$ cat src/rtl/rp_reconfig_sequencer.sv
// Partial-reconfiguration sequencer for one RP behind the valid/ready stream boundary.
// It gates upstream traffic, drains in-flight beats, decouples the RP, runs the PR loader, resets the RP and releases it.
//
// state      | meaning
// -----------+------------------------------------------------------------
// IDLE       | RP in service, waiting for reconfig_req
// GATE       | upstream gated, waiting for in-flight beats to drain
// DECOUPLE   | RP isolated, single-cycle pr_start to the loader
// WAIT_PR    | loader running, waiting for pr_done / pr_error / timeout
// RP_RESET   | fresh RP logic held in reset for RP_RST_CYCLES cycles
// RELEASE    | reset dropped, RP still isolated for one settling cycle
// FAULT      | load failed; RP isolated and held in reset until a retry
module rp_reconfig_sequencer #(
    parameter int CNT_W         = 8,
    parameter int DRAIN_TIMEOUT = 64,
    parameter int PR_TIMEOUT    = 4096,
    parameter int RP_RST_CYCLES = 8,
    parameter int TMR_W         = 16
) (
    input  logic             clk,
    input  logic             rst,
    input  logic             reconfig_req,
    input  logic             in_fire,
    input  logic             out_fire,
    input  logic             pr_done,
    input  logic             pr_error,
    output logic             pr_start,
    output logic             gate_in,
    output logic             decouple,
    output logic             rp_rst,
    output logic             busy,
    output logic             done,
    output logic             error,
    output logic [1:0]       err_code,
    output logic [CNT_W-1:0] outstanding
);

    typedef enum logic [2:0] {
        S_IDLE,
        S_GATE,
        S_DECOUPLE,
        S_WAIT_PR,
        S_RP_RESET,
        S_RELEASE,
        S_FAULT
    } state_t;

    localparam logic [TMR_W-1:0] DRAIN_LAST = TMR_W'(DRAIN_TIMEOUT - 1);
    localparam logic [TMR_W-1:0] PR_LAST    = TMR_W'(PR_TIMEOUT - 1);
    localparam logic [TMR_W-1:0] RST_LAST   = TMR_W'(RP_RST_CYCLES - 1);
    localparam logic [CNT_W-1:0] CNT_MAX    = '1;

    localparam logic [1:0] EC_NONE    = 2'b00;
    localparam logic [1:0] EC_DRAIN   = 2'b01;
    localparam logic [1:0] EC_PR_ERR  = 2'b10;
    localparam logic [1:0] EC_PR_TOUT = 2'b11;

    state_t           state, state_nxt;
    logic [TMR_W-1:0] timer, timer_nxt;
    logic [CNT_W-1:0] outstanding_nxt;
    logic [1:0]       err_code_nxt;
    logic             error_nxt;
    logic             done_nxt;

    always_ff @(posedge clk) begin
        if (rst) begin
            state       <= S_IDLE;
            timer       <= '0;
            outstanding <= '0;
            err_code    <= EC_NONE;
            error       <= 1'b0;
            done        <= 1'b0;
            pr_start    <= 1'b0;
            gate_in     <= 1'b0;
            decouple    <= 1'b0;
            rp_rst      <= 1'b0;
            busy        <= 1'b0;
        end else begin
            state       <= state_nxt;
            timer       <= timer_nxt;
            outstanding <= outstanding_nxt;
            err_code    <= err_code_nxt;
            error       <= error_nxt;
            done        <= done_nxt;
            // Outputs are decoded from the next state so they line up with the state register.
            pr_start    <= (state_nxt == S_DECOUPLE);
            gate_in     <= (state_nxt != S_IDLE);
            decouple    <= (state_nxt inside {S_DECOUPLE, S_WAIT_PR, S_RP_RESET, S_RELEASE, S_FAULT});
            rp_rst      <= (state_nxt inside {S_RP_RESET, S_FAULT});
            busy        <= (state_nxt != S_IDLE);
        end
    end

    always_comb begin
        state_nxt    = state;
        err_code_nxt = err_code;
        error_nxt    = 1'b0;
        done_nxt     = 1'b0;
        timer_nxt    = timer;

        case (state)
            S_IDLE: begin
                if (reconfig_req) begin
                    state_nxt    = S_GATE;
                    err_code_nxt = EC_NONE;
                end
            end
            S_GATE: begin
                if (outstanding == '0) begin
                    state_nxt = S_DECOUPLE;
                end else if (timer == DRAIN_LAST) begin
                    // Give up on draining; the old RP keeps serving traffic.
                    state_nxt    = S_IDLE;
                    error_nxt    = 1'b1;
                    err_code_nxt = EC_DRAIN;
                end
            end
            S_DECOUPLE: begin
                state_nxt = S_WAIT_PR;
            end
            S_WAIT_PR: begin
                if (pr_error) begin
                    state_nxt    = S_FAULT;
                    error_nxt    = 1'b1;
                    err_code_nxt = EC_PR_ERR;
                end else if (pr_done) begin
                    state_nxt = S_RP_RESET;
                end else if (timer == PR_LAST) begin
                    state_nxt    = S_FAULT;
                    error_nxt    = 1'b1;
                    err_code_nxt = EC_PR_TOUT;
                end
            end
            S_RP_RESET: begin
                if (timer == RST_LAST) begin
                    state_nxt = S_RELEASE;
                end
            end
            S_RELEASE: begin
                state_nxt = S_IDLE;
                done_nxt  = 1'b1;
            end
            S_FAULT: begin
                // Retry skips the drain: the RP has been isolated since the failed load.
                if (reconfig_req) begin
                    state_nxt    = S_DECOUPLE;
                    err_code_nxt = EC_NONE;
                end
            end
            default: begin
                state_nxt = S_IDLE;
            end
        endcase

        if (state_nxt != state) begin
            timer_nxt = '0;
        end else if (state inside {S_GATE, S_WAIT_PR, S_RP_RESET}) begin
            timer_nxt = timer + 1'b1;
        end
    end

    always_comb begin
        outstanding_nxt = outstanding;
        case ({in_fire, out_fire})
            2'b10: if (outstanding != CNT_MAX) outstanding_nxt = outstanding + 1'b1;
            2'b01: if (outstanding != '0)      outstanding_nxt = outstanding - 1'b1;
            default: outstanding_nxt = outstanding;
        endcase
    end

endmodule

$ cat config.mk
export PLATFORM = asap7
export DESIGN_NAME = rp_reconfig_sequencer
export DESIGN_NICKNAME = d
export VERILOG_FILES = /design/src/rtl/rp_reconfig_sequencer.sv
export SDC_FILE = /design/constraint.sdc
export NUM_CORES = 1
export LEC_CHECK = 0
export ABC_AREA = 0
export ABC_CLOCK_PERIOD_IN_PS = 320
export BUFFER_PORTS_ARGS = -buffer_cell BUFx2_ASAP7_75t_R
export CORE_ASPECT_RATIO = 1.2
export CORE_MARGIN = 3
export CORE_UTILIZATION = 35
export CORNER = TC
export DETAILED_ROUTE_END_ITERATION = 8
export PLACE_DENSITY = 0.58
export SLEW_MARGIN = 40
export SYNTH_ARGS = -nofsm -noshare
export SYNTH_HDL_FRONTEND = slang
export SYNTH_SLANG_ARGS = --single-unit
$ cat constraint.sdc
# times in ps, capacitances in fF
create_clock -name clk -period 320 [get_ports clk]
set_input_delay 64 -clock clk [delete_from_list [all_inputs] [get_ports clk]]
set_output_delay 64 -clock clk [all_outputs]
set_load 1 [all_outputs]
==> results of run 1 <==
[worst paths after layout]
check	slack, ps	endpoint	cells after the start	from
setup / recovery	9	timer[2]	6	timer[8]
hold / removal	27	outstanding[7]	2	rst
setup reg to reg	9	timer[2]	6	timer[8]
hold reg to reg	51	err_code[0]	1	err_code[0]
[final cells by class]
type | count | area [sq um]
inverter | 27 | 1.20
multi-input combinational | 181 | 20.2
clock buffer | 8 | 0.714
fill | 502 | 52.6
timing repair buffer | 46 | 3.75
sequential | 35 | 10.2
tap | 76 | 2.22
[sequential cells by signal, summed over array words and instances (netlist names), 2 cells and up]
signal / count
timer: 16
state: 3
err_code: 2
outstanding: 8
[per-layer routing]
layer | wire length (um) | track usage | up-vias
M1 | - | - | 1005
M2 | 291 | 0.0754 | 1315
M3 | 335 | 0.0640 | 94
M4 | 28 | 0.00932 | 21
M5 | 21 | 0.0103 | 0
M6 | 0 | 0 | 0
M7 | 0 | 0 | -
[layout by cell type, fill, tap and decap left out, drive strengths merged, types with 9 or more instances in the layout]
cell / Yosys / final
OR3: 12 / 12
OAI21: 10 / 10
AOI21: 9 / 9
AND2: 16 / 16
OA21: 10 / 10
INV: 27 / 27
AND4: 19 / 19
AND3: 14 / 14
BUF: 14 / 54
AO21: 13 / 13
DFFHQN: 35 / 35
NAND2: 11 / 11
[power by group through the flow]
stage | clock network, mW | logic (mW) | registers (mW)
after CTS | 0.0797 | 0.120 | 0.152
after global routing | 0.0836 | 0.125 | 0.153
after detailed placement | 0 | 0.119 | 0.158
after floorplan | 0 | 0.0977 | 0.158
after global placement | 0 | 0.119 | 0.158
final | 0.0782 | 0.118 | 0.152
[stage by stage]
stage	cells	worst slack, ps	utilization
2_1_floorplan	257	23.0	-
3_3_place_gp	365	20.0	0.414
3_5_place_dp	365	18.5	0.414
4_1_cts	373	12.6	0.422
5_1_grt	373	1.28	0.422
6_report	373	9.15	0.422
[cells by family (layout without fill, tap and decap cells)]
logic type               count (synthesis)  count (layout)
AND/OR/NAND/NOR                        105             105
buffers and inverters                   41              81
flip-flops                              35              35
adder cells (fa/ha/maj)                  1               1
XOR/XNOR                                11              11
AO/OA/AOI/OAI                           64              64
==> impl_metrics.ini, run 1 <==
[synthesis]
synth_comb_area_leader = simple AND/OR/NAND/NOR gates
yosys_warnings = 1
synth_compound_area_frac = 0.230
synth_adder_area_share = 0.00613
avgSynthCellArea_sq_um = 0.129
netlist_area_sq_um = 33.3
synthDominantCellAreaShare = 0.307
synthXorXnorAreaFrac = 0.0530
synthSimpleGateAreaFrac = 0.319
synth-seq-cells = 35
ys_types = 44
syn-num-nets = 265
synth.most_common_cell = DFFHQNx1
ys_async_sr_fraction = 0
postSynthCellCount = 257
synthFlopType = DFFHQNx1
yosysSeqAreaShare = 0.307
yosys-top-cells-count = DFFHQNx1, INVx1, AND2x2, AND4x1, AND3x1
synth.area.top_cells = DFFHQNx1, AND4x1, AND2x2, AND3x1, OAI21x1
yosysTopAreaCell = DFFHQNx1

[placed_design]
port_buffers = 23
place_hpwl_um = 532
gp_congestion = 0.578
place_area_sq_um = 37.6

[timing]
finalCritPeriodShare = 0.971
hold_violations = 0
setup_violations = 0
rsz0062_at_grt = no
min_period_ps = 311
setup-tns-final_ps = 0
finalMaxSlewViolations = 0
relSlewSlack = 0.713
hold_slack_ps = 27.0
worst_pin_slew_ps = 91.9
clock_skew_ps = 5.58
timing.fmax_mhz = 3220

[min_path]
hp-class = in -> reg

[power]
pwr-share-seq = 0.436
total_power_mw = 0.349
leakage_nw = 34.9
clkPwrFrac = 0.224
switching_share = 0.326
p_per_area_nw_per_um2 = 9110
p_sw_mw = 0.114
vdd_drop_max_mv = 2.48
pwr-share-comb = 0.340
cell_internal_pwr_mw = 0.235

[route]
antenna_left = 0
viasPerCell = 6.53
drt-initial-drc-count = 68
routed_wl_um = 677
remaining_drc_errors = 0
wire_per_inst_um = 1.82
routed-via-count = 2435
dr.pass1.iters = 3

[setup_path]
cpPeakStageDelay_ps = 64
start_kind = flop
cp-end-kind = flop
cp.required_ps = 370
arrival_ps = 361
crit_path_cell_trace = OR3x2, OR4x1, OA21x2, AO221x1, BUFx3, AND5x1
worstPathBufferInverterCount = 1
crit_fanout = 16
slowest_stage = DFFHQNx1
crit_type = reg -> reg
cp_top_family = simple AND/OR/NAND/NOR gates

[clock_tree]
ctsHtreeMaxLevel = 2
cts_root_buf = BUFx2
cts_num_sinks = 35
cts_resized = 0
clock_latency_ps = 53
cts_setup_buffers = 0
cts_tree = built
clk_path_buf_depth = 2
holdBufCountCts = 0
cts_made_buffers = 5
clk_pin_slew_ps = 34

[floorplanning]
ioPinCount = 24
start_util = 0.366
die_width_um = 14.9
coreArea_sq_um = 90.9
die_h_um = 16.7
placementRows = 38
die_area_sq_um = 249

[global_routing]
gr-total-overflow = 0
grt_max_degree = 17
grt_pass1_wl_um = 1100
grt.total_usage = 0.0329
grt_pass1_vias = 2241

[flow_run]
maxCapViolations = 0

[cells_and_area]
antenna_cells = 0
fin_area_sq_um = 38.3
drive_above_1_share = 0.401
areaGrowthSynthToFinish_pct = 15.1
fin_nets = 304

[outcome]
status = completed
(Power assumes the default switching activity.)
==> run 2, diff against run 1 <==
--- a/config.mk
+++ b/config.mk
@@ -6,13 +6,14 @@
 export NUM_CORES = 1
 export LEC_CHECK = 0
 export ABC_AREA = 0
-export ABC_CLOCK_PERIOD_IN_PS = 320
+export ABC_CLOCK_PERIOD_IN_PS = 340
 export BUFFER_PORTS_ARGS = -buffer_cell BUFx2_ASAP7_75t_R
 export CORE_ASPECT_RATIO = 1.2
 export CORE_MARGIN = 3
 export CORE_UTILIZATION = 35
 export CORNER = TC
 export DETAILED_ROUTE_END_ITERATION = 8
+export GPL_ROUTABILITY_DRIVEN = 0
 export PLACE_DENSITY = 0.58
 export SLEW_MARGIN = 40
 export SYNTH_ARGS = -nofsm -noshare
==> constraint.sdc (replaced) <==
# times in ps, capacitances in fF
create_clock -name clk -period 340 [get_ports clk]
set_input_delay 68 -clock clk [delete_from_list [all_inputs] [get_ports clk]]
set_output_delay 68 -clock clk [all_outputs]
set_load 1 [all_outputs]
==> impl_metrics.ini, run 2 (same netlist as run 1, synthesis figures left out) <==
[global_routing]
grt.total_usage = 0.0324
grt_pass1_wl_um = 1090
gr-total-overflow = 0
grt_pass1_vias = 2273
grt_max_degree = 17

[setup_path]
start_kind = flop
crit_type = reg -> reg
cp.depth = 6
startpoint = timer[6]
endpoint = timer[2]
timing.rr.end = timer[2]
arrival_ps = 361
reg2regPathDepth = 6
cp.required_ps = 389
rrSetupSlack_ps = 27
cpPeakStageDelay_ps = 71
crit_fanout = 16
worstPathBufferInverterCount = 1
cp_top_family = simple AND/OR/NAND/NOR gates
crit_path_cell_trace = OR3x2, OR4x1, OA21x2, AO221x1, BUFx3, AND5x1
cp-end-kind = flop
rr_startpoint = timer[6]
slowest_stage = DFFHQNx1

[clock_tree]
cts_resized = 0
cts_num_sinks = 35
clk_pin_slew_ps = 36
cts_root_buf = BUFx2
cts_made_buffers = 5
clk_path_buf_depth = 2
clock_latency_ps = 53
ctsHtreeMaxLevel = 2
cts_setup_buffers = 0
cts_tree = built
holdBufCountCts = 0

[floorplanning]
die_width_um = 14.9
start_util = 0.366
die_area_sq_um = 249
placementRows = 38
ioPinCount = 24
coreArea_sq_um = 90.9
die_h_um = 16.7

[route]
antenna_left = 0
remaining_drc_errors = 0
dr.pass1.iters = 4
drt-initial-drc-count = 94
wirelength_m2_um = 286
m3_length_um = 329
wire_per_inst_um = 1.84
routed_wl_um = 671
viasPerCell = 6.62
routed-via-count = 2410
dr_wl_m4_um = 33

[timing]
finalMaxSlewViolations = 0
setup-tns-final_ps = 0
setup_violations = 0
min_period_ps = 313
clock_skew_ps = 6.30
setup_ws_ps = 27.4
worst_pin_slew_ps = 86.0
rsz0062_at_grt = no
finalCritPeriodShare = 0.919
relSlewSlack = 0.731
hold_violations = 0
hold_slack_ps = 33.8
timing.fmax_mhz = 3200

[cells_and_area]
fin_nets = 295
top_register = timer
largestRegisters = timer (16), outstanding (8), state (3)
largest_register_ff_count = 16
fin_cells = 364
layout_commonest_cell = DFFHQNx1
areaGrowthSynthToFinish_pct = 12.4
antenna_cells = 0
drive_above_1_share = 0.382
layout_common_cells = DFFHQNx1, BUFx2, INVx1

[placed_design]
post-place-ws_ps = 25.3
place_inst = 356
port_buffers = 23
place_hpwl_um = 525

[power]
leakage_nw = 32.9
pwr-share-comb = 0.336
vdd_drop_max_mv = 2.11
clkPwrFrac = 0.214
cell_internal_pwr_mw = 0.215
total_power_mw = 0.321
pwr-share-seq = 0.450
p_sw_mw = 0.106
p_per_area_nw_per_um2 = 8590
switching_share = 0.330

[min_path]
hp-class = in -> reg

[flow_run]
maxCapViolations = 0

[outcome]
status = completed
==> run 2: how the worst min path moves through the flow <==
stage                     slack (ps)             end   startpoint  cells past startpoint
after CTS                         32  outstanding[5]          rst                      2
final                             34  outstanding[5]          rst                      2
after global placement            53     err_code[0]  err_code[0]                      1
after global routing              31  outstanding[5]          rst                      2
after detailed placement          54     err_code[0]  err_code[0]                      1
after floorplan                   51     err_code[0]  err_code[0]                      1
==> run 2: metrics by stage <==
| stage | utilization | instance area [sq um] |
|---|---|---|
| after floorplan | - | 33.3 |
| after global placement | 0.404 | 36.7 |
| after detailed placement | 0.404 | 36.7 |
| after CTS | 0.412 | 37.4 |
| after global routing | 0.412 | 37.4 |
| final | 0.412 | 37.4 |
==> run 2: power by group through the flow <==
stage | clock (mW) | combinational [mW] | sequential (mW)
3_3_place_gp | 0 | 0.109 | 0.150
4_1_cts | 0.0713 | 0.109 | 0.145
3_5_place_dp | 0 | 0.109 | 0.150
5_1_grt | 0.0738 | 0.115 | 0.145
6_report | 0.0688 | 0.108 | 0.145
2_1_floorplan | 0 | 0.0920 | 0.149
==> run 2: cell type report <==
cell class / instances / area [sq um]
well taps: 76 / 2.22
fillers: 485 / 53.5
multi-input cells: 181 / 20.2
repair buffers: 37 / 2.90
flip-flops and latches: 35 / 10.2
clock buffers: 8 / 0.671
inverters: 27 / 1.20
==> run 2: worst register-to-register path: cells and delay by family, from the launching register on <==
kind,cells,stage delay [ps]
buffers and inverters,1,31
AND/OR/NAND/NOR,3,138
flip-flops,1,71
AO/OA/AOI/OAI,2,68
==> run 2: routing by layer <==
layer	global-route usage	share of wire
M7	0	0
M6	0	0
M5	0.00952	0.031
M4	0.00839	0.049
M3	0.0658	0.49
M2	0.0721	0.43
==> run 3, diff against run 2 <==
--- a/config.mk
+++ b/config.mk
@@ -6,15 +6,15 @@
 export NUM_CORES = 1
 export LEC_CHECK = 0
 export ABC_AREA = 0
-export ABC_CLOCK_PERIOD_IN_PS = 340
+export ABC_CLOCK_PERIOD_IN_PS = 350
 export BUFFER_PORTS_ARGS = -buffer_cell BUFx2_ASAP7_75t_R
 export CORE_ASPECT_RATIO = 1.2
 export CORE_MARGIN = 3
-export CORE_UTILIZATION = 35
+export CORE_UTILIZATION = 45
 export CORNER = TC
 export DETAILED_ROUTE_END_ITERATION = 8
 export GPL_ROUTABILITY_DRIVEN = 0
-export PLACE_DENSITY = 0.58
+export PLACE_DENSITY = 0.69
 export SLEW_MARGIN = 40
 export SYNTH_ARGS = -nofsm -noshare
 export SYNTH_HDL_FRONTEND = slang
==> constraint.sdc (replaced) <==
# times in ps, capacitances in fF
create_clock -name clk -period 350 [get_ports clk]
set_input_delay 70 -clock clk [delete_from_list [all_inputs] [get_ports clk]]
set_output_delay 70 -clock clk [all_outputs]
set_load 1 [all_outputs]
==> impl_metrics.ini, run 3 (same netlist as run 1, synthesis figures left out) <==
[outcome]
status = completed

[route]
dr_wl_m4_um = 44
routed_wl_um = 645
dr.pass1.iters = 4
wire_per_inst_um = 1.82
remaining_drc_errors = 0
routed-via-count = 2401
antenna_left = 0
viasPerCell = 6.78
wirelength_m2_um = 261
drt-initial-drc-count = 75
m3_length_um = 317

[global_routing]
grt_max_degree = 17
grt.total_usage = 0.0360
grt_pass1_vias = 2213
m4_usage = 0.0106
grt_pass1_wl_um = 1050
use_m3 = 0.0725
busiest_layer = M2
gr-total-overflow = 0
grt_use_m2 = 0.0798

[timing]
worst_pin_slew_ps = 92.4
setup-tns-final_ps = 0
hold_violations = 0
min_period_ps = 309
timing.fmax_mhz = 3240
clock_skew_ps = 5.19
hold_slack_ps = 36.1
setup_ws_ps = 41.0
relSlewSlack = 0.711
setup_violations = 0
finalMaxSlewViolations = 0
rsz0062_at_grt = no
finalCritPeriodShare = 0.883

[clock_tree]
cts_made_buffers = 5
cts_tree = built
cts_setup_buffers = 0
holdBufCountCts = 0
clock_latency_ps = 53
clk_path_buf_depth = 2
clk_pin_slew_ps = 33
cts_resized = 0
cts_root_buf = BUFx2
cts_num_sinks = 35
ctsHtreeMaxLevel = 2

[floorplanning]
coreArea_sq_um = 69.3
ioPinCount = 24
die_area_sq_um = 214
placementRows = 33
start_util = 0.480
die_h_um = 15.4
die_width_um = 13.8

[setup_path]
cpPeakStageDelay_ps = 84
crit_path_cell_trace = INVx2, OR3x1, AO21x1, BUFx3, OA21x2, AND4x1
start_kind = flop
crit_type = reg -> reg
slowest_stage = DFFHQNx1
arrival_ps = 351
cp_top_family = flip-flops
cp.required_ps = 392
worstPathBufferInverterCount = 2
crit_fanout = 9
cp-end-kind = flop

[cells_and_area]
top_register = timer
layout_commonest_cell = DFFHQNx1
antenna_cells = 0
fin_nets = 295
areaGrowthSynthToFinish_pct = 11.6
drive_above_1_share = 0.382
utilization = 0.536
largest_register_ff_count = 16
layout_common_cells = DFFHQNx1, BUFx2, INVx1
largestRegisters = timer (16), outstanding (8), state (3)

[power]
p_per_area_nw_per_um2 = 8400
switching_share = 0.329
cell_internal_pwr_mw = 0.209
clkPwrFrac = 0.212
p_sw_mw = 0.102
pwr-share-comb = 0.338
vdd_drop_max_mv = 2.15
leakage_nw = 33.0
pwr-share-seq = 0.449

[placed_design]
place_hpwl_um = 501
post-place-ws_ps = 21.5
port_buffers = 23

[min_path]
hp-class = in -> reg

[flow_run]
maxCapViolations = 0
-- run 3: cell counts in the layout (fill, tap and decap cells not counted) --
Identical to the previous run, type by type.
-- run 3: path summary, 6_finish.rpt --
path	from	endpoint	slack (ps)	cells after the start
setup / recovery	state[1]	timer[10]	41	6
hold / removal	rst	outstanding[7]	36	2
setup reg to reg	state[1]	timer[10]	41	6
hold reg to reg	err_code[0]	err_code[0]	52	1
-- run 3: cell type report --
class                   count  area [sq um]
repair buffers             37          2.90
multi-input cells         181          20.2
inverters                  27          1.20
fillers                   382          32.2
well taps                  66          1.92
clock buffers               8         0.671
flip-flops and latches     35          10.2
-- run 3: power groups by stage --
stage / Sequential (mW) / Combinational, mW / Clock (mW)
final: 0.140 / 0.106 / 0.0662
after floorplan: 0.145 / 0.0893 / 0
after detailed placement: 0.146 / 0.106 / 0
after global placement: 0.145 / 0.106 / 0
after CTS: 0.140 / 0.106 / 0.0678
after global routing: 0.141 / 0.111 / 0.0717
-- run 3: routing by layer --
layer | up-vias | share of wire
M7 | - | 0
M6 | 0 | 0
M5 | 0 | 0.033
M4 | 18 | 0.068
M3 | 112 | 0.49
M2 | 1284 | 0.40
M1 | 987 | -
-- run 3: through the flow --
stage / instances / area (sq um) / total power, mW
global route: 354 / 37.1 / 0.324
detailed placement: 346 / 36.5 / 0.251
floorplan: 257 / 33.3 / 0.234
global placement: 346 / 36.5 / 0.251
finish: 354 / 37.1 / 0.312
CTS: 354 / 37.1 / 0.314
